The PDK used here is IHP SG13G2 with a modified .lib file: the timing, capacitance and power values were changed, while the .lef, .gds and wire RC files are unchanged. All results below are for the modified .lib, and differ from what the original PDK gives.

## src/rtl/df_rate_sequencer_pkg.sv

```systemverilog
// Shared definitions for the decimating-filter rate sequencer: state encodings,
// bypass bit positions, config-word layout and the config validity rule.
package df_rate_sequencer_pkg;

    localparam int unsigned BYPASS_W = 4;
    localparam int unsigned DEC_W    = 15;
    localparam int unsigned SHIFT_W  = 6;

    localparam int unsigned BYP_HB0 = 0;
    localparam int unsigned BYP_CIC = 1;
    localparam int unsigned BYP_HB1 = 2;
    localparam int unsigned BYP_FIR = 3;

    typedef enum logic [1:0] {
        DFSEQ_FLUSH  = 2'd0,
        DFSEQ_SETTLE = 2'd1,
        DFSEQ_RUN    = 2'd2
    } dfseq_state_t;

    typedef struct packed {
        logic [BYPASS_W-1:0] bypass;
        logic [DEC_W-1:0]    decimation;
        logic [SHIFT_W-1:0]  shift;
    } dfseq_cfg_t;

    localparam dfseq_cfg_t DFSEQ_CFG_DEFAULT = '{bypass: 4'b1111, decimation: 15'd2, shift: 6'd0};

    // An active CIC cannot decimate by less than 2.
    function automatic logic cfg_is_valid(input dfseq_cfg_t c);
        return c.bypass[BYP_CIC] || (c.decimation >= DEC_W'(2));
    endfunction

endpackage

```

## src/rtl/df_rate_sequencer_cfg_holding.sv

```systemverilog
// One-deep pending config register with validity check; the latest accepted
// request while a sequence is in progress replaces any earlier one.
module df_cfg_holding
    import df_rate_sequencer_pkg::*;
(
    input  logic       clk,
    input  logic       reset,
    input  logic       i_wr,
    input  dfseq_cfg_t i_cfg,
    input  logic       i_store,
    input  logic       i_clear,
    output logic       o_pendingValid,
    output dfseq_cfg_t o_pendingCfg,
    output logic       o_reject,
    output logic       o_accept
);

    logic       w_valid;
    logic       r_pendingValid;
    dfseq_cfg_t r_pendingCfg;

    assign w_valid  = cfg_is_valid(i_cfg);
    assign o_reject = i_wr & ~w_valid;
    assign o_accept = i_wr & w_valid;

    always_ff @(posedge clk) begin
        if (!reset) begin
            r_pendingValid <= 1'b0;
            r_pendingCfg   <= DFSEQ_CFG_DEFAULT;
        end else if (i_clear) begin
            r_pendingValid <= 1'b0;
        end else if (o_accept && i_store) begin
            r_pendingValid <= 1'b1;
            r_pendingCfg   <= i_cfg;
        end
    end

    assign o_pendingValid = r_pendingValid;
    assign o_pendingCfg   = r_pendingCfg;

endmodule

```

## src/rtl/df_rate_sequencer.sv

```systemverilog
// Rate-change sequencer for the decimating filter chain: applies a new config
// atomically, flushes the chain under reset, then mutes until output settles.
module df_rate_sequencer
    import df_rate_sequencer_pkg::*;
#(
    parameter int unsigned FlushCycles   = 64,
    parameter int unsigned SettleSamples = 32,
    parameter int unsigned TimeoutCycles = 65535
) (
    input  logic                clk,
    input  logic                reset,
    input  logic                cfgWr,
    input  logic [BYPASS_W-1:0] cfgBypass,
    input  logic [DEC_W-1:0]    cfgDecimation,
    input  logic [SHIFT_W-1:0]  cfgShift,
    input  logic                dfClkEnOut,
    output logic [BYPASS_W-1:0] bypassOut,
    output logic [DEC_W-1:0]    cicDecimationOut,
    output logic [SHIFT_W-1:0]  cicShiftOut,
    output logic                dfReset,
    output logic                mute,
    output logic                busy,
    output logic                cfgErr,
    output logic                timeoutErr
);

    localparam int unsigned FLUSH_W = $clog2(FlushCycles + 1);
    localparam int unsigned SET_W   = $clog2(SettleSamples + 1);
    localparam int unsigned TO_W    = 16;

    dfseq_state_t     r_state;
    dfseq_cfg_t       r_cfg;
    logic             r_dfReset;
    logic             r_mute;
    logic             r_busy;
    logic             r_cfgErr;
    logic             r_timeoutErr;
    logic [FLUSH_W-1:0] r_flushCnt;
    logic [SET_W-1:0]   r_strobeCnt;
    logic [TO_W-1:0]    r_toCnt;

    dfseq_cfg_t       w_reqCfg;
    dfseq_cfg_t       w_pendingCfg;
    dfseq_cfg_t       w_nextCfg;
    logic             w_pendingValid;
    logic             w_reject;
    logic             w_accept;
    logic             w_store;
    logic [SET_W:0]   w_strobeSum;
    logic             w_settleDone;
    logic             w_timeout;
    logic             w_reflush;
    logic             w_enterFlush;

    assign w_reqCfg = {cfgBypass, cfgDecimation, cfgShift};
    assign w_store  = (r_state != DFSEQ_RUN);

    df_cfg_holding u_hold (
        .clk            (clk),
        .reset          (reset),
        .i_wr           (cfgWr),
        .i_cfg          (w_reqCfg),
        .i_store        (w_store),
        .i_clear        (w_reflush),
        .o_pendingValid (w_pendingValid),
        .o_pendingCfg   (w_pendingCfg),
        .o_reject       (w_reject),
        .o_accept       (w_accept)
    );

    // A strobe completing the count wins over a timeout in the same cycle.
    always_comb begin
        w_strobeSum  = {1'b0, r_strobeCnt} + (SET_W+1)'(dfClkEnOut);
        w_settleDone = (r_state == DFSEQ_SETTLE) && (w_strobeSum >= (SET_W+1)'(SettleSamples));
        w_timeout    = (r_state == DFSEQ_SETTLE) && !w_settleDone
                       && (r_toCnt == TO_W'(TimeoutCycles - 1));
        w_reflush    = (w_settleDone || w_timeout) && (w_pendingValid || w_accept);
        w_enterFlush = w_reflush || ((r_state == DFSEQ_RUN) && w_accept);
        w_nextCfg    = w_accept ? w_reqCfg : w_pendingCfg;
    end

    always_ff @(posedge clk) begin
        if (!reset) begin
            r_state      <= DFSEQ_FLUSH;
            r_cfg        <= DFSEQ_CFG_DEFAULT;
            r_dfReset    <= 1'b1;
            r_mute       <= 1'b1;
            r_busy       <= 1'b1;
            r_cfgErr     <= 1'b0;
            r_timeoutErr <= 1'b0;
            r_flushCnt   <= '0;
            r_strobeCnt  <= '0;
            r_toCnt      <= '0;
        end else begin
            if (w_reject) begin
                r_cfgErr <= 1'b1;
            end else if (w_accept) begin
                r_cfgErr <= 1'b0;
            end

            if (w_enterFlush) begin
                r_state      <= DFSEQ_FLUSH;
                r_cfg        <= w_nextCfg;
                r_dfReset    <= 1'b1;
                r_mute       <= 1'b1;
                r_busy       <= 1'b1;
                r_timeoutErr <= 1'b0;
                r_flushCnt   <= '0;
                r_strobeCnt  <= '0;
                r_toCnt      <= '0;
            end else begin
                case (r_state)
                    DFSEQ_FLUSH: begin
                        if (r_flushCnt == FLUSH_W'(FlushCycles - 1)) begin
                            r_state     <= DFSEQ_SETTLE;
                            r_dfReset   <= 1'b0;
                            r_strobeCnt <= '0;
                            r_toCnt     <= '0;
                        end else if (r_flushCnt != '1) begin
                            r_flushCnt <= r_flushCnt + 1'b1;
                        end
                    end
                    DFSEQ_SETTLE: begin
                        if (w_settleDone || w_timeout) begin
                            r_state <= DFSEQ_RUN;
                            r_mute  <= 1'b0;
                            r_busy  <= 1'b0;
                            if (w_timeout) begin
                                r_timeoutErr <= 1'b1;
                            end
                        end else begin
                            r_strobeCnt <= w_strobeSum[SET_W-1:0];
                            if (r_toCnt != '1) begin
                                r_toCnt <= r_toCnt + 1'b1;
                            end
                        end
                    end
                    DFSEQ_RUN: begin
                        r_dfReset <= 1'b0;
                        r_mute    <= 1'b0;
                        r_busy    <= 1'b0;
                    end
                    default: begin
                        r_state <= DFSEQ_FLUSH;
                    end
                endcase
            end
        end
    end

    assign bypassOut        = r_cfg.bypass;
    assign cicDecimationOut = r_cfg.decimation;
    assign cicShiftOut      = r_cfg.shift;
    assign dfReset          = r_dfReset;
    assign mute             = r_mute;
    assign busy             = r_busy;
    assign cfgErr           = r_cfgErr;
    assign timeoutErr       = r_timeoutErr;

endmodule

```

## config.mk

```make
export PLATFORM = ihp-sg13g2
export DESIGN_NAME = df_rate_sequencer
export DESIGN_NICKNAME = d
export VERILOG_FILES = /design/src/rtl/df_rate_sequencer_pkg.sv /design/src/rtl/df_rate_sequencer_cfg_holding.sv /design/src/rtl/df_rate_sequencer.sv
export SDC_FILE = /design/constraint.sdc
export NUM_CORES = 1
export LEC_CHECK = 0
export ABC_AREA = 0
export BUFFER_PORTS_ARGS = -buffer_cell sg13g2_buf_4
export CORE_MARGIN = 25
export CORE_UTILIZATION = 45
export DETAILED_ROUTE_END_ITERATION = 8
export GPL_TIMING_DRIVEN = 0
export HOLD_SLACK_MARGIN = 0.05
export LIB_FILES = /design/modified/sg13g2_stdcell_typ_1p20V_25C.lib
export PLACE_DENSITY_LB_ADDON = 0.1
export SETUP_SLACK_MARGIN = 0.4
export SYNTH_ARGS = -nofsm -noshare
export SYNTH_HDL_FRONTEND = slang
export SYNTH_SLANG_ARGS = --single-unit
export TNS_END_PERCENT = 100
```

## constraint.sdc

```tcl
create_clock -name clk -period 2.14 [get_ports clk]
set_input_delay 0.321 -clock clk [delete_from_list [all_inputs] [get_ports clk]]
set_output_delay 0.321 -clock clk [all_outputs]
set_load 0.05 [all_outputs]
```

## ihp-sg13g2_excerpts/config.mk

```make
# Some lines of ihp-sg13g2/config.mk
# A value set with ?= is a default, which the design's own settings replace.
export DONT_USE_CELLS += \
sg13g2_lgcp_1 \
sg13g2_sighold \
sg13g2_slgcp_1 \
sg13g2_dfrbp_2
export MIN_ROUTING_LAYER    ?= Metal2
export MAX_ROUTING_LAYER    ?= Metal5
```

## ihp-sg13g2_excerpts/tech.lef

```lef
# Some lines of ihp-sg13g2/lef/sg13g2_tech.lef
LAYER Metal2
  TYPE ROUTING ;
  DIRECTION VERTICAL ;
  PITCH 0.48 ;
  WIDTH 0.20 ;
END Metal2
LAYER Metal3
  TYPE ROUTING ;
  DIRECTION HORIZONTAL ;
  PITCH 0.42 ;
  WIDTH 0.20 ;
END Metal3
LAYER Metal4
  TYPE ROUTING ;
  DIRECTION VERTICAL ;
  PITCH 0.48 ;
  WIDTH 0.20 ;
END Metal4
LAYER Metal5
  TYPE ROUTING ;
  DIRECTION HORIZONTAL ;
  PITCH 0.42 ;
  WIDTH 0.20 ;
END Metal5
# Some lines of ihp-sg13g2/lef/sg13g2_stdcell.lef
SITE CoreSite
  CLASS CORE ;
  SIZE 0.48 BY 3.78 ;
END CoreSite
```

## ihp-sg13g2_excerpts/setRC.tcl

```tcl
# Some lines of ihp-sg13g2/setRC.tcl
# Resistance in kohm and capacitance in pF, per um of wire. Final timing uses extracted values instead.
set_layer_rc -layer Metal2 -resistance 2.53519E-03 -capacitance 1.69121E-04
set_layer_rc -layer Metal3 -resistance 1.54329E-03 -capacitance 1.82832E-04
set_layer_rc -layer Metal4 -resistance 6.31424E-04 -capacitance 1.66454E-04
set_layer_rc -layer Metal5 -resistance 6.84051E-04 -capacitance 8.57431E-05
set_wire_rc -signal -resistance 2.07259E-03 -capacitance 1.73072E-04
set_wire_rc -clock -resistance 2.48603E-03 -capacitance 1.44812E-04
```

## ihp-sg13g2_excerpts/modified/cells.lib

```liberty
/* modified .lib: these are not the original PDK's values */
/* Excerpt of the modified library that the flow read. Cells: for some kinds of gate, the type with
   the most total area after synthesis (run 1). Some cells of the worst setup path after synthesis
   (run 1) are included. Some of that path's arcs have their delay table, with only the index points
   near the path's slews and loads. Of an arc's conditions, only those that set its delay on the
   path are kept. Further tables are examples, with their first few index points only. Everything
   else is left out. */
/* /design/modified/sg13g2_stdcell_typ_1p20V_25C.lib (modified) */
library (sg13g2_stdcell_typ_1p20V_25C) {
  delay_model : table_lookup;
  capacitive_load_unit (1,pf);
  leakage_power_unit : "1pW";
  time_unit : "1ns";
  voltage_unit : "1V";
  input_threshold_pct_fall : 50;
  input_threshold_pct_rise : 50;
  nom_voltage : 1.2;
  output_threshold_pct_fall : 50;
  output_threshold_pct_rise : 50;
  slew_lower_threshold_pct_fall : 20;
  slew_lower_threshold_pct_rise : 20;
  slew_upper_threshold_pct_fall : 80;
  slew_upper_threshold_pct_rise : 80;
  power_lut_template (POWER_7x7ds1) {
    variable_1 : input_transition_time;
    variable_2 : total_output_net_capacitance;
  }
  lu_table_template (TIMING_DELAY_7x7ds1) {
    variable_1 : input_net_transition;
    variable_2 : total_output_net_capacitance;
  }
  power_lut_template (passive_POWER_7x1ds1) {
    variable_1 : input_transition_time;
  }
  cell (sg13g2_a21oi_1) {
    area : 9.072;
    cell_leakage_power : 107.608;
    pin (Y) {
      direction : "output";
      function : "!((A1*A2)+B1)";
    }
    pin (A1) {
      direction : "input";
      capacitance : 0.00226044;
    }
    pin (A2) {
      direction : "input";
      capacitance : 0.00228712;
    }
    pin (B1) {
      direction : "input";
      capacitance : 0.00215872;
    }
  }
  cell (sg13g2_a22oi_1) {
    area : 10.8486;
    pin (Y) {
      direction : "output";
      function : "!((A1*A2)+(B1*B2))";
      timing () {
        related_pin : "A2";
        timing_sense : negative_unate;
        timing_type : combinational;
        when : "(A1 * B1)";
        cell_fall (TIMING_DELAY_7x7ds1) {
          index_1 ("0.0186, 0.0966, 0.174");
          index_2 ("0.001, 0.0234");
          values ( \
            "0.0691867, 0.204993", \
            "0.112357, 0.258378", \
            "0.141726, 0.305082" \
          );
        }
      }
    }
    pin (A1) {
      direction : "input";
      capacitance : 0.00232771;
    }
    pin (A2) {
      direction : "input";
      capacitance : 0.00232177;
    }
    pin (B1) {
      direction : "input";
      capacitance : 0.0022784;
    }
    pin (B2) {
      direction : "input";
      capacitance : 0.00226154;
    }
  }
  cell (sg13g2_and2_1) {
    area : 9.072;
    cell_leakage_power : 118.345;
    pin (X) {
      direction : "output";
      function : "(A*B)";
      timing () {
        related_pin : "A";
        timing_sense : positive_unate;
        timing_type : combinational;
        cell_rise (TIMING_DELAY_7x7ds1) {
          index_1 ("0.0186, 0.0966");
          index_2 ("0.001, 0.0234, 0.039");
          values ( \
            "0.08022, 0.163449, 0.21633", \
            "0.11917, 0.203576, 0.256365" \
          );
        }
      }
    }
    pin (A) {
      direction : "input";
      capacitance : 0.00205947;
    }
    pin (B) {
      direction : "input";
      capacitance : 0.00205426;
    }
  }
  cell (sg13g2_buf_1) {
    area : 7.2576;
    cell_leakage_power : 72.8092;
    pin (X) {
      direction : "output";
      function : "A";
    }
    pin (A) {
      direction : "input";
      capacitance : 0.00187861;
    }
  }
  cell (sg13g2_buf_8) {
    area : 23.5872;
    pin (X) {
      direction : "output";
      function : "A";
      timing () {
        related_pin : "A";
        timing_sense : positive_unate;
        timing_type : combinational;
        cell_rise (TIMING_DELAY_7x7ds1) {
          index_1 ("0.0186, 0.0966");
          index_2 ("0.001, 0.1872, 0.312");
          values ( \
            "0.0636923, 0.146731, 0.196739", \
            "0.106793, 0.191172, 0.241011" \
          );
        }
      }
    }
    pin (A) {
      direction : "input";
      capacitance : 0.0071096;
    }
  }
  cell (sg13g2_dfrbpq_1) {
    area : 48.9888;
    cell_leakage_power : 357.361;
    pin (Q) {
      direction : "output";
      function : "IQ";
      timing () {
        related_pin : "CLK";
        timing_sense : non_unate;
        timing_type : rising_edge;
        cell_rise (TIMING_DELAY_7x7ds1) {
          index_1 ("0.0186, 0.0966");
          index_2 ("0.001, 0.0234");
          values ( \
            "0.148496, 0.210478", \
            "0.184189, 0.246717" \
          );
        }
      }
    }
    pin (CLK) {
      direction : "input";
      capacitance : 0.00235423;
      internal_power () {
        rise_power (passive_POWER_7x1ds1) {
          index_1 ("0.0186, 0.0966, 0.174");
          values ( \
            "0.0125934, 0.012153, 0.0121831" \
          );
        }
      }
    }
    pin (D) {
      direction : "input";
      capacitance : 0.00120668;
    }
    pin (RESET_B) {
      direction : "input";
      capacitance : 0.00432366;
    }
    ff (IQ,IQN) {
      clear : "RESET_B'";
      clocked_on : "CLK";
      next_state : "D";
    }
  }
  cell (sg13g2_inv_1) {
    area : 5.4432;
    cell_leakage_power : 56.0728;
    pin (Y) {
      direction : "output";
      function : "!(A)";
      timing () {
        related_pin : "A";
        timing_sense : negative_unate;
        timing_type : combinational;
        cell_rise (TIMING_DELAY_7x7ds1) {
          index_1 ("0.0186, 0.0966");
          index_2 ("0.001, 0.0234");
          values ( \
            "0.020976, 0.0865948", \
            "0.0406301, 0.129927" \
          );
        }
      }
    }
    pin (A) {
      direction : "input";
      capacitance : 0.00220794;
    }
  }
  cell (sg13g2_mux2_1) {
    area : 18.144;
    cell_leakage_power : 199.535;
    pin (X) {
      direction : "output";
      function : "(!S*A0)+(S*A1)";
      timing () {
        related_pin : "A0";
        timing_sense : positive_unate;
        timing_type : combinational;
        cell_rise (TIMING_DELAY_7x7ds1) {
          index_1 ("0.0186, 0.0966");
          index_2 ("0.001, 0.0234, 0.039");
          values ( \
            "0.0886492, 0.167891, 0.2177", \
            "0.128499, 0.208114, 0.258031" \
          );
        }
      }
      internal_power () {
        related_pin : "S";
        rise_power (POWER_7x7ds1) {
          index_1 ("0.0186, 0.0966");
          index_2 ("0.001, 0.0234");
          values ( \
            "0.00626297, 0.00652559", \
            "0.00619995, 0.00644924" \
          );
        }
      }
    }
    pin (A0) {
      direction : "input";
      capacitance : 0.00225225;
    }
    pin (A1) {
      direction : "input";
      capacitance : 0.00233653;
    }
    pin (S) {
      direction : "input";
      capacitance : 0.00409075;
    }
  }
  cell (sg13g2_nand2_2) {
    area : 10.8864;
    pin (Y) {
      direction : "output";
      function : "!(A*B)";
      timing () {
        related_pin : "B";
        timing_sense : negative_unate;
        timing_type : combinational;
        cell_rise (TIMING_DELAY_7x7ds1) {
          index_1 ("0.174, 0.3294");
          index_2 ("0.001, 0.0468");
          values ( \
            "0.0691553, 0.189892", \
            "0.0877559, 0.25121" \
          );
        }
      }
    }
    pin (A) {
      direction : "input";
      capacitance : 0.00592712;
    }
    pin (B) {
      direction : "input";
      capacitance : 0.00605592;
    }
  }
  cell (sg13g2_nand3_1) {
    area : 9.072;
    cell_leakage_power : 94.1596;
    pin (Y) {
      direction : "output";
      function : "!(A*B*C)";
    }
    pin (A) {
      direction : "input";
      capacitance : 0.00305256;
    }
    pin (B) {
      direction : "input";
      capacitance : 0.00319006;
    }
    pin (C) {
      direction : "input";
      capacitance : 0.00315792;
    }
  }
  cell (sg13g2_nand3b_1) {
    area : 12.7008;
    pin (Y) {
      direction : "output";
      function : "!(!A_N*B*C)";
      timing () {
        related_pin : "A_N";
        timing_sense : positive_unate;
        timing_type : combinational;
        cell_fall (TIMING_DELAY_7x7ds1) {
          index_1 ("0.0186, 0.0966");
          index_2 ("0.001, 0.0234");
          values ( \
            "0.0860474, 0.241884", \
            "0.121711, 0.27757" \
          );
        }
      }
    }
    pin (A_N) {
      direction : "input";
      capacitance : 0.00235591;
    }
    pin (B) {
      direction : "input";
      capacitance : 0.00315148;
    }
    pin (C) {
      direction : "input";
      capacitance : 0.00316923;
    }
  }
  cell (sg13g2_nand4_1) {
    area : 10.8864;
    pin (Y) {
      direction : "output";
      function : "!(A*B*C*D)";
      timing () {
        related_pin : "C";
        timing_sense : negative_unate;
        timing_type : combinational;
        cell_fall (TIMING_DELAY_7x7ds1) {
          index_1 ("0.0966, 0.174, 0.3294");
          index_2 ("0.001, 0.0234, 0.039");
          values ( \
            "0.118469, 0.324425, 0.463329", \
            "0.138722, 0.353882, 0.49357", \
            "0.168638, 0.40679, 0.550938" \
          );
        }
      }
    }
    pin (A) {
      direction : "input";
      capacitance : 0.00304329;
    }
    pin (B) {
      direction : "input";
      capacitance : 0.00319096;
    }
    pin (C) {
      direction : "input";
      capacitance : 0.00321081;
    }
    pin (D) {
      direction : "input";
      capacitance : 0.0031793;
    }
  }
  cell (sg13g2_nor2_1) {
    area : 7.2576;
    cell_leakage_power : 95.362;
    pin (Y) {
      direction : "output";
      function : "!(A+B)";
    }
    pin (A) {
      direction : "input";
      capacitance : 0.00301027;
    }
    pin (B) {
      direction : "input";
      capacitance : 0.00288987;
    }
  }
  cell (sg13g2_nor4_2) {
    area : 21.7728;
    pin (Y) {
      direction : "output";
      function : "!(A+B+C+D)";
      timing () {
        related_pin : "A";
        timing_sense : negative_unate;
        timing_type : combinational;
        cell_rise (TIMING_DELAY_7x7ds1) {
          index_1 ("0.0186, 0.0966");
          index_2 ("0.001, 0.0468");
          values ( \
            "0.155686, 0.54056", \
            "0.191324, 0.576968" \
          );
        }
      }
    }
    pin (A) {
      direction : "input";
      capacitance : 0.00570129;
    }
    pin (B) {
      direction : "input";
      capacitance : 0.00565999;
    }
    pin (C) {
      direction : "input";
      capacitance : 0.00561534;
    }
    pin (D) {
      direction : "input";
      capacitance : 0.00547863;
    }
  }
  cell (sg13g2_o21ai_1) {
    area : 9.072;
    cell_leakage_power : 103.845;
    pin (Y) {
      direction : "output";
      function : "!((A1+A2)*B1)";
      timing () {
        related_pin : "A1";
        timing_sense : negative_unate;
        timing_type : combinational;
        cell_rise (TIMING_DELAY_7x7ds1) {
          index_1 ("0.0186, 0.0966");
          index_2 ("0.001, 0.0234, 0.039");
          values ( \
            "0.0741941, 0.248226, 0.367392", \
            "0.105837, 0.284196, 0.403676" \
          );
        }
      }
      internal_power () {
        related_pin : "B1";
        rise_power (POWER_7x7ds1) {
          index_1 ("0.0186, 0.0966");
          index_2 ("0.001, 0.0234");
          values ( \
            "0.00119104, 0.00155222", \
            "0.00108318, 0.00138622" \
          );
        }
      }
    }
    pin (A1) {
      direction : "input";
      capacitance : 0.00276467;
    }
    pin (A2) {
      direction : "input";
      capacitance : 0.00273929;
    }
    pin (B1) {
      direction : "input";
      capacitance : 0.0026319;
    }
  }
  cell (sg13g2_or2_1) {
    area : 9.072;
    cell_leakage_power : 127.533;
    pin (X) {
      direction : "output";
      function : "(A+B)";
      timing () {
        related_pin : "A";
        timing_sense : positive_unate;
        timing_type : combinational;
        cell_rise (TIMING_DELAY_7x7ds1) {
          index_1 ("0.0186, 0.0966");
          index_2 ("0.001, 0.0234");
          values ( \
            "0.074404, 0.16149", \
            "0.12346, 0.211237" \
          );
        }
      }
    }
    pin (A) {
      direction : "input";
      capacitance : 0.00187625;
    }
    pin (B) {
      direction : "input";
      capacitance : 0.00174581;
    }
  }
  cell (sg13g2_tiehi) {
    area : 7.2576;
    cell_leakage_power : 49.3562;
    pin (L_HI) {
      direction : "output";
      function : "1";
    }
  }
  cell (sg13g2_xnor2_1) {
    area : 14.5152;
    cell_leakage_power : 136.337;
    pin (Y) {
      direction : "output";
      function : "!(A^B)";
      timing () {
        related_pin : "A";
        timing_sense : non_unate;
        timing_type : combinational;
        cell_rise (TIMING_DELAY_7x7ds1) {
          index_1 ("0.0186, 0.0966");
          index_2 ("0.001, 0.0234, 0.039");
          values ( \
            "0.0630995, 0.216241, 0.320563", \
            "0.0950478, 0.253556, 0.3583" \
          );
        }
      }
    }
    pin (A) {
      direction : "input";
      capacitance : 0.00399147;
    }
    pin (B) {
      direction : "input";
      capacitance : 0.0036127;
    }
  }
}
```

The following results are with the modified .lib, not the original.
Use of the excerpt's cells after synthesis (run 1):

Instances and area
* dfrbpq_1: count 86, total area 4213.0 µm²
* mux2_1: count 41, total area 743.9 µm²
* o21ai_1: count 38, total area 344.7 µm²
* nand3_1: count 33, total area 299.4 µm²
* and2_1: count 27, total area 244.9 µm²
* nor2_1: count 25, total area 181.4 µm²
* buf_1: count 23, total area 166.9 µm²
* xnor2_1: count 11, total area 159.7 µm²
* buf_8: count 6, total area 141.5 µm²
* nand4_1: count 11, total area 119.8 µm²
* a21oi_1: count 12, total area 108.9 µm²
* nor4_2: count 4, total area 87.1 µm²
* inv_1: count 13, total area 70.8 µm²
* a22oi_1: count 4, total area 43.4 µm²
* nand3b_1: count 1, total area 12.7 µm²
* nand2_2: count 1, total area 10.9 µm²
* or2_1: count 1, total area 9.1 µm²
* tiehi: count 1, total area 7.3 µm²
* other types (15): count 114, total area 1235.6 µm²
* all cells: count 452, total area 8200.9 µm²

Cell delays on the worst setup path before layout (run 1):

No wires, ideal clock.

* path kind: input to register
* input arrival: 0.3210 ns

Arc by arc
* nor4_2: pins A -> Y, edges fall -> rise, slew at the input 0.0000 ns, fanout 1, load capacitance 0.0033 pF, cell delay 0.1667 ns, output arrival 0.4877 ns
* nand4_1: pins C -> Y, edges rise -> fall, slew at the input 0.1264 ns, fanout 5, load capacitance 0.0178 pF, cell delay 0.2837 ns, output arrival 0.7715 ns
* nand2_2: pins B -> Y, edges fall -> rise, slew at the input 0.2630 ns, fanout 1, load capacitance 0.0072 pF, cell delay 0.0996 ns, output arrival 0.8710 ns
* buf_8: pins A -> X, edges rise -> rise, slew at the input 0.0769 ns, fanout 8, load capacitance 0.0268 pF, cell delay 0.1076 ns, output arrival 0.9786 ns
* a22oi_1: pins A2 -> Y, edges rise -> fall, slew at the input 0.0335 ns, fanout 1, load capacitance 0.0070 pF, cell delay 0.1143 ns, output arrival 1.0929 ns
* buf_8: pins A -> X, edges fall -> fall, slew at the input 0.1102 ns, fanout 9, load capacitance 0.0545 pF, cell delay 0.1412 ns, output arrival 1.2340 ns
* nand3b_1: pins A_N -> Y, edges fall -> fall, slew at the input 0.0439 ns, fanout 1, load capacitance 0.0070 pF, cell delay 0.1393 ns, output arrival 1.3733 ns
* buf_8: pins A -> X, edges fall -> fall, slew at the input 0.0972 ns, fanout 10, load capacitance 0.0421 pF, cell delay 0.1313 ns, output arrival 1.5046 ns
* buf_16: pins A -> X, edges fall -> fall, slew at the input 0.0383 ns, fanout 10, load capacitance 0.0579 pF, cell delay 0.0942 ns, output arrival 1.5988 ns
* nor2_2: pins A -> Y, edges fall -> rise, slew at the input 0.0312 ns, fanout 1, load capacitance 0.0012 pF, cell delay 0.0613 ns, output arrival 1.6601 ns

* arrival: 1.6601 ns
* required time: 2.0211 ns
* path slack: 0.3610 ns

The following results are with the modified .lib, not the original.
==> results.md, run 1 <==
* Status: finished with violations
* Failing checks: max-fanout violations, negative setup slack
* WP data arrival at 2.44 ns
* Pin count of the biggest net entering global routing at 17
* Crit share post-route at 103%
* DIE HEIGHT at between 150 and 200 µm
* Worst Hold End: u_hold.o_pendingCfg[20]
* Maximum root-to-sink buffer count at 2
* Syn Inst Count at between 400 and 500
* Cell types occupying the most area after synthesis: sg13g2_dfrbpq_1, sg13g2_mux2_1, sg13g2_o21ai_1, sg13g2_nand3_1, sg13g2_nand2_1
* Net switching power figure at around 500 µW
* Vias in the first global route at about 3900
* Worst r2r dst: timeoutErr
* Measured slew at the worst slew-check pin at around 0.28 ns
* Final worst slack at -0.0541 ns
* IR drop worst, VDD at between 4 and 5 mV
* Static Leakage at ~380 nW
* Routed wire length at between 15000 and 20000 µm
* Post-Synthesis Cell Area at between 0.008 and 0.009 mm²
* Synth Warn # at 1
* Post-route antenna net violation count at 0
* Distinct cells, synth at 33
* Number of max-slew violations in the final report at 0
* Buffers plus inverters on the worst setup path at 16
* Worst Reg-to-Reg Cells at 20
* Vias per cell at ~5.4
* Boundary pin count at 59
* Share of total power in the clock network at 23.3%
* Post-Place Worst Slack at -0.788 ns
* Most numerous cell on the critical path: sg13g2_buf_1
* First-pass GRT wire length at ~26000 µm
* Number of max-fanout violations in the final report at 1
* Placer's final routability congestion estimate at 0.478
* Post-Place Cell Area at 0.00981 mm²
* RSZ-0062 raised after global routing: true
* Via total after detailed routing at roughly 3700
* Final-report hold violation count at 0
* Metal3 track demand over resource in global routing at around a tenth
* Row count at 35
* Area leader, netlist: sg13g2_dfrbpq_1
* Metal2 capacity usage during global routing at a little under a fifth
* Slowest library cell on the worst path: sg13g2_nor4_2
* Gate power share at approximately 6%
* TNS Setup at -0.0541 ns
* GRT Max-Usage Layer: Metal2
* Hold Path Stages at 3
* Worst Setup Path Type: flip-flop to flip-flop
* Power density cells at roughly 300 mW/mm²
* Dominant cell by count in the synthesized netlist: sg13g2_dfrbpq_1
* Router iterations before antenna repair at 4
* Final setup viols at 1
* Portion of synthesized cell area occupied by the leading cell type at between 50% and 60%
* Average footprint of a synthesized cell at roughly 18 µm²
* DRC violations left at 0
* Share of the core filled with cells at about two thirds
* Metal4 capacity usage during global routing at 0%
* CP Capture Type: flip-flop
* Final standard cell area without fillers at around 0.012 mm²
* Hold Crit Class: primary input to flip-flop
* Internal power consumption at approximately 3.0 mW
* Endpoint required time on the critical path at approximately 2.4 ns
* #FFs+latches synth at 86
* Hold Startpoint: cfgDecimation[14]
* Deepest level of the CTS H-tree at 4
* Die Footprint at about 0.034 mm²
* # hold bufs at CTS at 0
* Cells traversed along the worst timing path: buf_8, nand4_1, nor4_2, buf_1, buf_1, buf_1, buf_1, buf_1, buf_1, buf_1, buf_1, buf_1, buf_2, buf_2, buf_2, buf_2, buf_2, buf_2, nand3_1, a21oi_1
* Total global-route track usage at under 10%
* Critical path fanouts, max at 2
* Final net count at 717
* Antenna diodes at 0
* Total CTS buffers at 17
* Flip-flop cell with the highest count after synthesis: sg13g2_dfrbpq_1
* Effective utilization at floorplan at 46.1%
* Antenna violations before repair at 0
* Clock Sink Count at between 80 and 90
* Slew Limit Headroom at 89.0%
* Highest clock rate at 456 MHz
* Tap cell count at 0
* Layout overhead on the synthesized area at 44.9%
* Horizontal extent of the die at around 190 µm
* Skew final at roughly 0.005 ns
* Sequential power share at 70.7%
* Overall power after layout at 3.53 mW
* Maximum cell stage delay along the critical path at 0.24 ns
* Remaining global-route overflow at 0
* Detailed placer's ending HPWL at 12000 µm
* Kind of cell adding the most delay to the critical path: buffers and inverters
* Clock transition at the register clock pins on the worst setup and hold paths after CTS at roughly 0.040 ns
* Routed wire length per instance at about 25 µm
* Buffer type at the clock tree root: sg13g2_buf_4
* Clock latency at the later pin of the worst-skew pair at ~0.37 ns
* Worst setup SP type: flip-flop
* Sequential fraction of the synthesis area at between 50% and 60%
* TritonCTS clock tree: built
* Minimum clock period at 2.19 ns
* Critical register-to-register path startpoint: r_toCnt[3]
* Cell count along the critical path at 20
* Net Sw Frac at 14.3%
* MaxCap Viol Count at 0
* Count of input and output buffers at between 50 and 60
* Area of the core at ~0.018 mm²
* Drt initial violations at 187
* Most common library cells after synthesis: sg13g2_dfrbpq_1, sg13g2_mux2_1, sg13g2_nand2_1
* Share of cells above drive strength 1 at 26.7%
* Source of the critical timing path: r_toCnt[3]
* R2R setup slack at -0.05 ns
==> cell families (layout without fill, tap and decap cells) <==
logic type      Yosys count  in the layout  share of synthesized area, %
buf+inv                  55            214                          7.59
xor+xnor                 18             18                          3.19
other cells               1             86                        0.0885
mux                      41             41                          9.07
compound gates           58             58                          6.68
flops                    86             86                          51.4
simple gates            193            193                          22.0
==> metal layers <==
metal | up-vias | share of wire [%] | routed length (µm)
Metal5 | - | 0 | 0
Metal1 | 2013 | - | -
Metal3 | 59 | 37 | 6410
Metal2 | 1666 | 61 | 10600
Metal4 | 0 | 1.6 | 270
==> per-stage QoR <==
stage | hold WS (ns) | instances
after detailed placement | 0.268 | 618
final | 0.153 | 696
after CTS | 0.127 | 687
after global placement | 0.269 | 593
after floorplan | 0.255 | 537
after global routing | 0.117 | 696
==> power groups by stage <==
stage                     clock [mW]  sequential, mW  combinational [mW]
after global placement             0            2.52               0.138
after CTS                      0.853            2.49               0.184
final                          0.823            2.49               0.210
after global routing           0.912            2.49               0.230
after detailed placement           0            2.52               0.147
after floorplan                    0            2.52              0.0878
==> flip-flops by register name (all words and copies together) (netlist names), 2 cells and up <==
register             count
bypassOut                4
cicDecimationOut        15
r_state                  2
u_hold.o_pendingCfg     25
r_toCnt                 16
r_flushCnt               7
cicShiftOut              6
r_strobeCnt              6
==> tightest hold or removal path, stage by stage <==
cell and delay, ns:
sg13g2_buf_4 0.07, sg13g2_nand2_1 0.04, sg13g2_o21ai_1 0.06
==> worst max-delay path by stage <==
stage	to	slack, ns
floorplan	r_toCnt[11]	0.40
global placement	cicShiftOut[5]	-0.02
detailed placement	r_strobeCnt[2]	-0.79
CTS	timeoutErr	0.15
global route	timeoutErr	-0.25
finish	timeoutErr	-0.05
==> cell usage in the layout (no fill, tap or decap), drive strengths merged, types with 15 or more instances in the layout <==
cell	Yosys	layout
tiehi	1	86
o21ai	38	38
and2	27	27
nand2	40	40
dfrbpq	86	86
buf	42	191
inv	13	23
nor2b	15	15
mux2	41	41
nor2	35	35
nand3	33	33
==> timing repair <==
action	4_1_cts	5_1_grt
setup endpoints to repair	83	85
setup buffers	42	9
pin swaps	36	26
resized for setup	88	56
==> area by class of cell <==
| type | instances | area, µm² |
|---|---|---|
| fill | 850 | 5890 |
| sequential | 86 | 4210 |
| multi-input combinational | 310 | 3500 |
| timing repair buffer | 132 | 2300 |
| buffer | 42 | 729 |
| tie | 86 | 624 |
| clock buffer | 17 | 392 |
| inverter | 13 | 70.8 |
| clock inverter | 10 | 54.4 |
No activity file was read; power rests on OpenSTA's default activity.
==> inputs of run 2 (changes only) <==
CAP_MARGIN = 20   (was unset)
SETUP_SLACK_MARGIN = 0.5   (was 0.4)
The following results are with the modified .lib, not the original.
==> run 2 against run 1 <==
  * The flow finishes with violations (max-fanout violations)
  * Cell count fell by 0.29%
  * Total power rose by 0.29%
  * First-iteration DRC count fell by 24%
  * Setup slack improved by 0.21 ns
  * Count of clock-buffer cells in the layout did not move
  * Sequential share of layout area rose by 0.13 points
  * Global-route usage fell by 0.10 points
==> results.md, run 2 (synthesis results as in run 1) <==
* First-pass GRT wire length at ~26000 µm
* Final worst slack at approximately 0.16 ns
* Buffer type at the clock tree root: sg13g2_buf_4
* Routed wire length at between 15000 and 20000 µm
* Deepest level of the CTS H-tree at 4
* Critical register-to-register path startpoint: r_toCnt[3]
* Static Leakage at about 390 nW
* Slew Limit Headroom at 89.4%
* Tap cell count at 0
* Crit share post-route at 92.6%
* TritonCTS clock tree: built
* Net switching power figure at around 500 µW
* Count of input and output buffers at 56
* Leading cell type in the layout, fill and taps excluded: sg13g2_tiehi
* Minimum clock period at about 2.0 ns
* Vias in the first global route at slightly below 4000
* Highest clock rate at 505 MHz
* Remaining global-route overflow at 0
* Total global-route track usage at under 10%
* Clock latency at the later pin of the worst-skew pair at 0.36 ns
* IR drop worst, VDD at 2.75 mV
* Antenna diodes at 0
* Measured slew at the worst slew-check pin at about 0.27 ns
* Commonest cells after routing, fill and taps aside: sg13g2_tiehi, sg13g2_dfrbpq_1, sg13g2_buf_1, sg13g2_buf_4, sg13g2_mux2_1
* DRC violations left at 0
* MaxCap Viol Count at 0
* Status: finished with violations
* Vias per cell at approximately 5.3
* Clock transition at the register clock pins on the worst setup and hold paths after CTS at roughly 0.04 ns
* Die Footprint at approximately 0.034 mm²
* R2R setup slack at approximately 0.16 ns
* Failing checks: max-fanout violations
* DIE HEIGHT at around 190 µm
* Hold Startpoint: cfgDecimation[0]
* WP data arrival at approximately 2.2 ns
* Number of max-fanout violations in the final report at 1
* Placer's final routability congestion estimate at a little over 0.5
* Worst Reg-to-Reg Cells at 18
* Row count at 35
* Internal power consumption at just over 3 mW
* Critical path fanouts, max at 2
* Worst setup SP type: flip-flop
* Effective utilization at floorplan at about 46%
* CP Capture Type: flip-flop
* Sequential power share at about 71%
* Router iterations before antenna repair at 4
* Detailed placer's ending HPWL at around 12000 µm
* Horizontal extent of the die at 185 µm
* Routed wire length per instance at ~25 µm
* Share of cells above drive strength 1 at 25.6%
* Worst r2r dst: timeoutErr
* Number of max-slew violations in the final report at 0
* Worst Hold End: u_hold.o_pendingCfg[6]
* Fin Hold WS at around 0.14 ns
* Net Sw Frac at between 10% and 20%
* Non-filler cells in the finished layout at approximately 690
* Skew final at approximately 0.0062 ns
* Power density cells at about 300 mW/mm²
* Placed Instances at slightly above 600
* Share of total power in the clock network at a little under a quarter
* Boundary pin count at between 50 and 60
* Pin count of the biggest net entering global routing at 17
* RSZ-0062 raised after global routing: true
* Area of the core at ~0.018 mm²
* Hold Crit Class: primary input to flip-flop
* Metal3 WL at 7660 µm
* Hold Path Stages at 3
* Final-report hold violation count at 0
* Post-Place Worst Slack at -0.859 ns
* Final setup viols at 0
* Total CTS buffers at 17
* Clock Sink Count at 86
* Antenna violations before repair at 0
* Sum of routed wire segments on Metal2 at just over 9000 µm
* Endpoint required time on the critical path at 2.39 ns
* Post-route antenna net violation count at 0
* Maximum root-to-sink buffer count at 2
* Largest register FFs at 25
* # hold bufs at CTS at 0
* Routed length on Metal4 at around 160 µm
* Worst Setup Path Type: flip-flop to flip-flop
* Gate power share at 6.1%
* Drt initial violations at 143
* Layout overhead on the synthesized area at 44.4%
* Final net count at 715
* Via total after detailed routing at ~3700
[run 2: cell types whose count changed in the layout (fill, tap and decap cells not counted), sizes merged]
cell and change:
buf -2
[run 2: power by group through the flow]
stage / logic [mW] / registers (mW) / clock network, mW
after detailed placement: 0.149 / 2.52 / 0
final: 0.215 / 2.50 / 0.827
after floorplan: 0.0880 / 2.52 / 0
after CTS: 0.182 / 2.49 / 0.850
after global routing: 0.235 / 2.49 / 0.919
after global placement: 0.138 / 2.52 / 0
[run 2: metal layers]
metal	up-vias	global-route usage, %	share of wire (%)
Metal1	2005	-	-
Metal2	1659	16.2	54
Metal3	39	11.2	45
Metal4	0	0.0396	0.96
Metal5	-	0	0
[run 2: what timing repair did]
| action | 4_1_cts | 5_1_grt |
|---|---|---|
| setup endpoints to repair | 84 | 84 |
| gates resized for setup | 65 | 70 |
| pin swaps | 30 | 42 |
| setup buffers | 41 | 8 |
[run 2: how the worst max path moves through the flow]
| stage | from | to | depth (start not counted) |
|---|---|---|---|
| after floorplan | cfgDecimation[13] | r_toCnt[11] | 10 |
| after global placement | cfgDecimation[13] | cicDecimationOut[7] | 9 |
| after detailed placement | cfgDecimation[13] | r_strobeCnt[0] | 14 |
| after CTS | r_toCnt[3] | r_strobeCnt[0] | 14 |
| after global routing | r_toCnt[3] | timeoutErr | 18 |
| final | r_toCnt[3] | timeoutErr | 18 |
[run 2: critical path, cell delays in order (launching register included)]
cell and delay [ns]:
sg13g2_dfrbpq_1 0.18, sg13g2_buf_8 0.08, sg13g2_nand4_1 0.15, sg13g2_nor4_2 0.23
sg13g2_buf_1 0.13, sg13g2_buf_1 0.07, sg13g2_buf_1 0.08, sg13g2_buf_1 0.07
sg13g2_buf_1 0.08, sg13g2_buf_1 0.08, sg13g2_buf_1 0.07, sg13g2_buf_2 0.08
sg13g2_buf_2 0.08, sg13g2_buf_2 0.07, sg13g2_buf_2 0.07, sg13g2_buf_2 0.07
sg13g2_buf_2 0.07, sg13g2_nand3_1 0.09, sg13g2_a21oi_2 0.10
[run 2: cell type report]
| type | count | area, µm² |
|---|---|---|
| fillers | 826 | 5940 |
| flip-flops and latches | 86 | 4210 |
| multi-input cells | 310 | 3470 |
| repair buffers | 130 | 2240 |
| plain buffers | 42 | 780 |
| tie cells | 86 | 624 |
| clock buffers | 17 | 392 |
| inverters | 13 | 70.8 |
| clock inverters | 10 | 54.4 |
[run 2: stage by stage]
step	setup TNS (ns)	power [mW]	area, µm²	util (%)
floorplan	0	2.61	8830	-
global placement	-0.159	2.66	9640	54.2
detailed placement	-26.15	2.67	9820	55.3
CTS	0	3.53	11200	62.8
global route	0	3.65	11800	66.6
finish	0	3.54	11800	66.6
==> inputs of run 3 (changes only) <==
CORE_ASPECT_RATIO = 0.7   (was unset)
MAX_ROUTING_LAYER = Metal4   (was unset)
The following results are with the modified .lib, not the original.
==> run 3 against run 2 <==
  * The flow still finishes with violations (max-fanout violations)
  * Critical path depth unchanged
  * Core utilization grew 5.1 points
  * Cell count grew 2.3%
  * Register-to-register slack worse by 0.12 ns
  * Wire length increased by 14%
  * Maximum frequency fell by 5.7%
  * Critical path type unchanged
  * Highest routed layer unchanged
==> results.md, run 3 (synthesis results as in run 1) <==
* Final net count at 731
* Total CTS buffers at 17
* MaxCap Viol Count at 0
* Final-report hold violation count at 0
* Worst setup SP type: flip-flop
* RSZ-0062 raised after global routing: true
* Pin count of the biggest net entering global routing at 17
* Maximum root-to-sink buffer count at 2
* Worst Reg-to-Reg Cells at 18
* Clock Sink Count at 86
* Vias per cell at approximately 5.6
* DRC violations left at 0
* Hold Startpoint: cfgShift[2]
* Via total after detailed routing at a little under 4000
* Tap cell count at 0
* TNS Setup at 0 ns
* Highest clock rate at between 400 and 500 MHz
* Deepest level of the CTS H-tree at 4
* Placed Instances at 618
* Power density cells at about 320 mW/mm²
* Filler Cells Inserted at 739
* Antenna violations before repair at 0
* Source of the critical timing path: r_strobeCnt[0]
* Failing checks: max-fanout violations
* Skew final at just under 0.008 ns
* Largest register FFs at 25
* Number of max-slew violations in the final report at 0
* Minimum clock period at 2.10 ns
* Net switching power figure at just under 600 µW
* Share of cells above drive strength 1 at approximately 29%
* Worst Setup Path Type: flip-flop to flip-flop
* WP data arrival at 2.29 ns
* Drt initial violations at between 200 and 300
* First-pass GRT wire length at approximately 28000 µm
* Critical register-to-register path startpoint: r_strobeCnt[0]
* Buffer type at the clock tree root: sg13g2_buf_8
* Measured slew at the worst slew-check pin at ~0.27 ns
* # hold bufs at CTS at 0
* Hold Path Stages at 3
* Most numerous cell on the critical path: sg13g2_buf_8
* Effective utilization at floorplan at a little under half
* Cells traversed along the worst timing path: and4_1, buf_2, a21o_1, buf_2, buf_8, buf_8, buf_8, buf_8, buf_8, buf_8, buf_8, buf_8, buf_8, buf_8, nor3_2, a21o_1, a22oi_1, nor2_1
* Net Sw Frac at between 10% and 20%
* Hold Crit Class: primary input to flip-flop
* Slowest library cell on the worst path: sg13g2_a21o_1
* Total global-route track usage at under 10%
* Overall power after layout at between 4 and 5 mW
* Count of input and output buffers at 56
* Detailed placer's ending HPWL at ~13000 µm
* DIE HEIGHT at roughly 160 µm
* IR drop worst, VDD at 6.08 mV
* Router iterations before antenna repair at 4
* Static Leakage at between 300 and 400 nW
* Number of max-fanout violations in the final report at 1
* Gate power share at 5.7%
* Clock latency at the later pin of the worst-skew pair at 0.32 ns
* Placer's final routability congestion estimate at ~0.62
* Boundary pin count at 59
* Endpoint required time on the critical path at roughly 2.3 ns
* Critical path fanouts, max at 2
* TritonCTS clock tree: built
* Share of the core filled with cells at 71.7%
* Internal power consumption at between 3 and 4 mW
* Sequential power share at 61.7%
* Post-route antenna net violation count at 0
* Commonest cells after routing, fill and taps aside: sg13g2_tiehi, sg13g2_dfrbpq_1, sg13g2_buf_4
* Crit share post-route at 98.2%
* Clock transition at the register clock pins on the worst setup and hold paths after CTS at about 0.030 ns
* Antenna diodes at 0
* Share of total power in the clock network at 32.6%
* Status: finished with violations
* Die Footprint at about 0.034 mm²
* Leading cell type in the layout, fill and taps excluded: sg13g2_tiehi
* Row count at 29
* Routed wire length at between 15000 and 20000 µm
* CP Capture Type: flip-flop
* Routed wire length per instance at between 20 and 30 µm
* Maximum cell stage delay along the critical path at between 0.15 and 0.2 ns
* Remaining global-route overflow at 0
* Area of the core at ~0.018 mm²
* Slew Limit Headroom at approximately nine tenths
* Final setup viols at 0
* Layout overhead on the synthesized area at 54.1%
* Non-filler cells in the finished layout at slightly above 700
* Vias in the first global route at 4015
* Horizontal extent of the die at roughly 210 µm
==> run 3: cell count changes in the layout (fill, tap and decap cells not counted), moves of 3 or more <==
cell | before | now
sg13g2_nor2_1 | 8 | 11
sg13g2_dfrbpq_2 | 1 | 5
sg13g2_nor2_2 | 27 | 24
sg13g2_nand2_1 | 39 | 36
sg13g2_buf_8 | 32 | 39
sg13g2_buf_16 | 28 | 42
sg13g2_dfrbpq_1 | 85 | 81
sg13g2_nand2_2 | 1 | 4
sg13g2_buf_1 | 59 | 56
==> run 3: metal layers <==
metal | wire length [µm] | vias up | GRT usage [%] | part of all wire, %
Metal5 | 0 | - | - | 0
Metal4 | 645 | 0 | 0.142 | 3.3
Metal3 | 8800 | 107 | 12.1 | 45
Metal2 | 9920 | 1833 | 16.5 | 51
Metal1 | - | 2032 | - | -
==> run 3: repair_timing <==
item	4_1_cts	5_1_grt
pin swaps	35	32
setup buffers	47	18
endpoints found under the setup margin	84	84
gates resized for setup	91	81
==> run 3: layout make-up <==
class                      instances  area [µm²]  area share (%)
timing repair buffer             146        2670            21.1
clock buffer                      17         749            5.93
tie                               86         624            4.94
multi-input combinational        310        3500            27.7
inverter                          13        70.8           0.560
clock inverter                    10        54.4           0.431
sequential                        86        4220            33.4
buffer                            42         751            5.94
==> run 3: worst max-delay path, delay by kind of cell, from the launching register on <==
kind            cells  cell delay (ns)
compound gates      3             0.49
buf+inv            12             1.02
flops               1             0.17
simple gates        3             0.31
==> run 3: worst paths after layout <==
path / slack (ns) / endpoint
min reg2reg: 0.28 / r_flushCnt[6]
max reg2reg: 0.04 / r_toCnt[3]
min: 0.19 / u_hold.o_pendingCfg[2]
max: 0.04 / r_toCnt[3]
==> run 3: power groups by stage <==
stage | clock (mW) | sequential, mW | combinational, mW
after floorplan | 0 | 2.52 | 0.0880
after global placement | 0 | 2.52 | 0.138
after detailed placement | 0 | 2.52 | 0.148
after CTS | 1.34 | 2.50 | 0.195
after global routing | 1.41 | 2.50 | 0.250
final | 1.32 | 2.50 | 0.229
==> run 3: through the flow <==
stage | hold WS (ns) | setup slack [ns] | area, µm²
after CTS | 0.167 | 0.261 | 11700
final | 0.194 | 0.0393 | 12600
after global placement | 0.269 | -0.0613 | 9640
after global routing | 0.168 | -0.0567 | 12600
after detailed placement | 0.270 | -0.850 | 9820
after floorplan | 0.255 | 0.399 | 8830
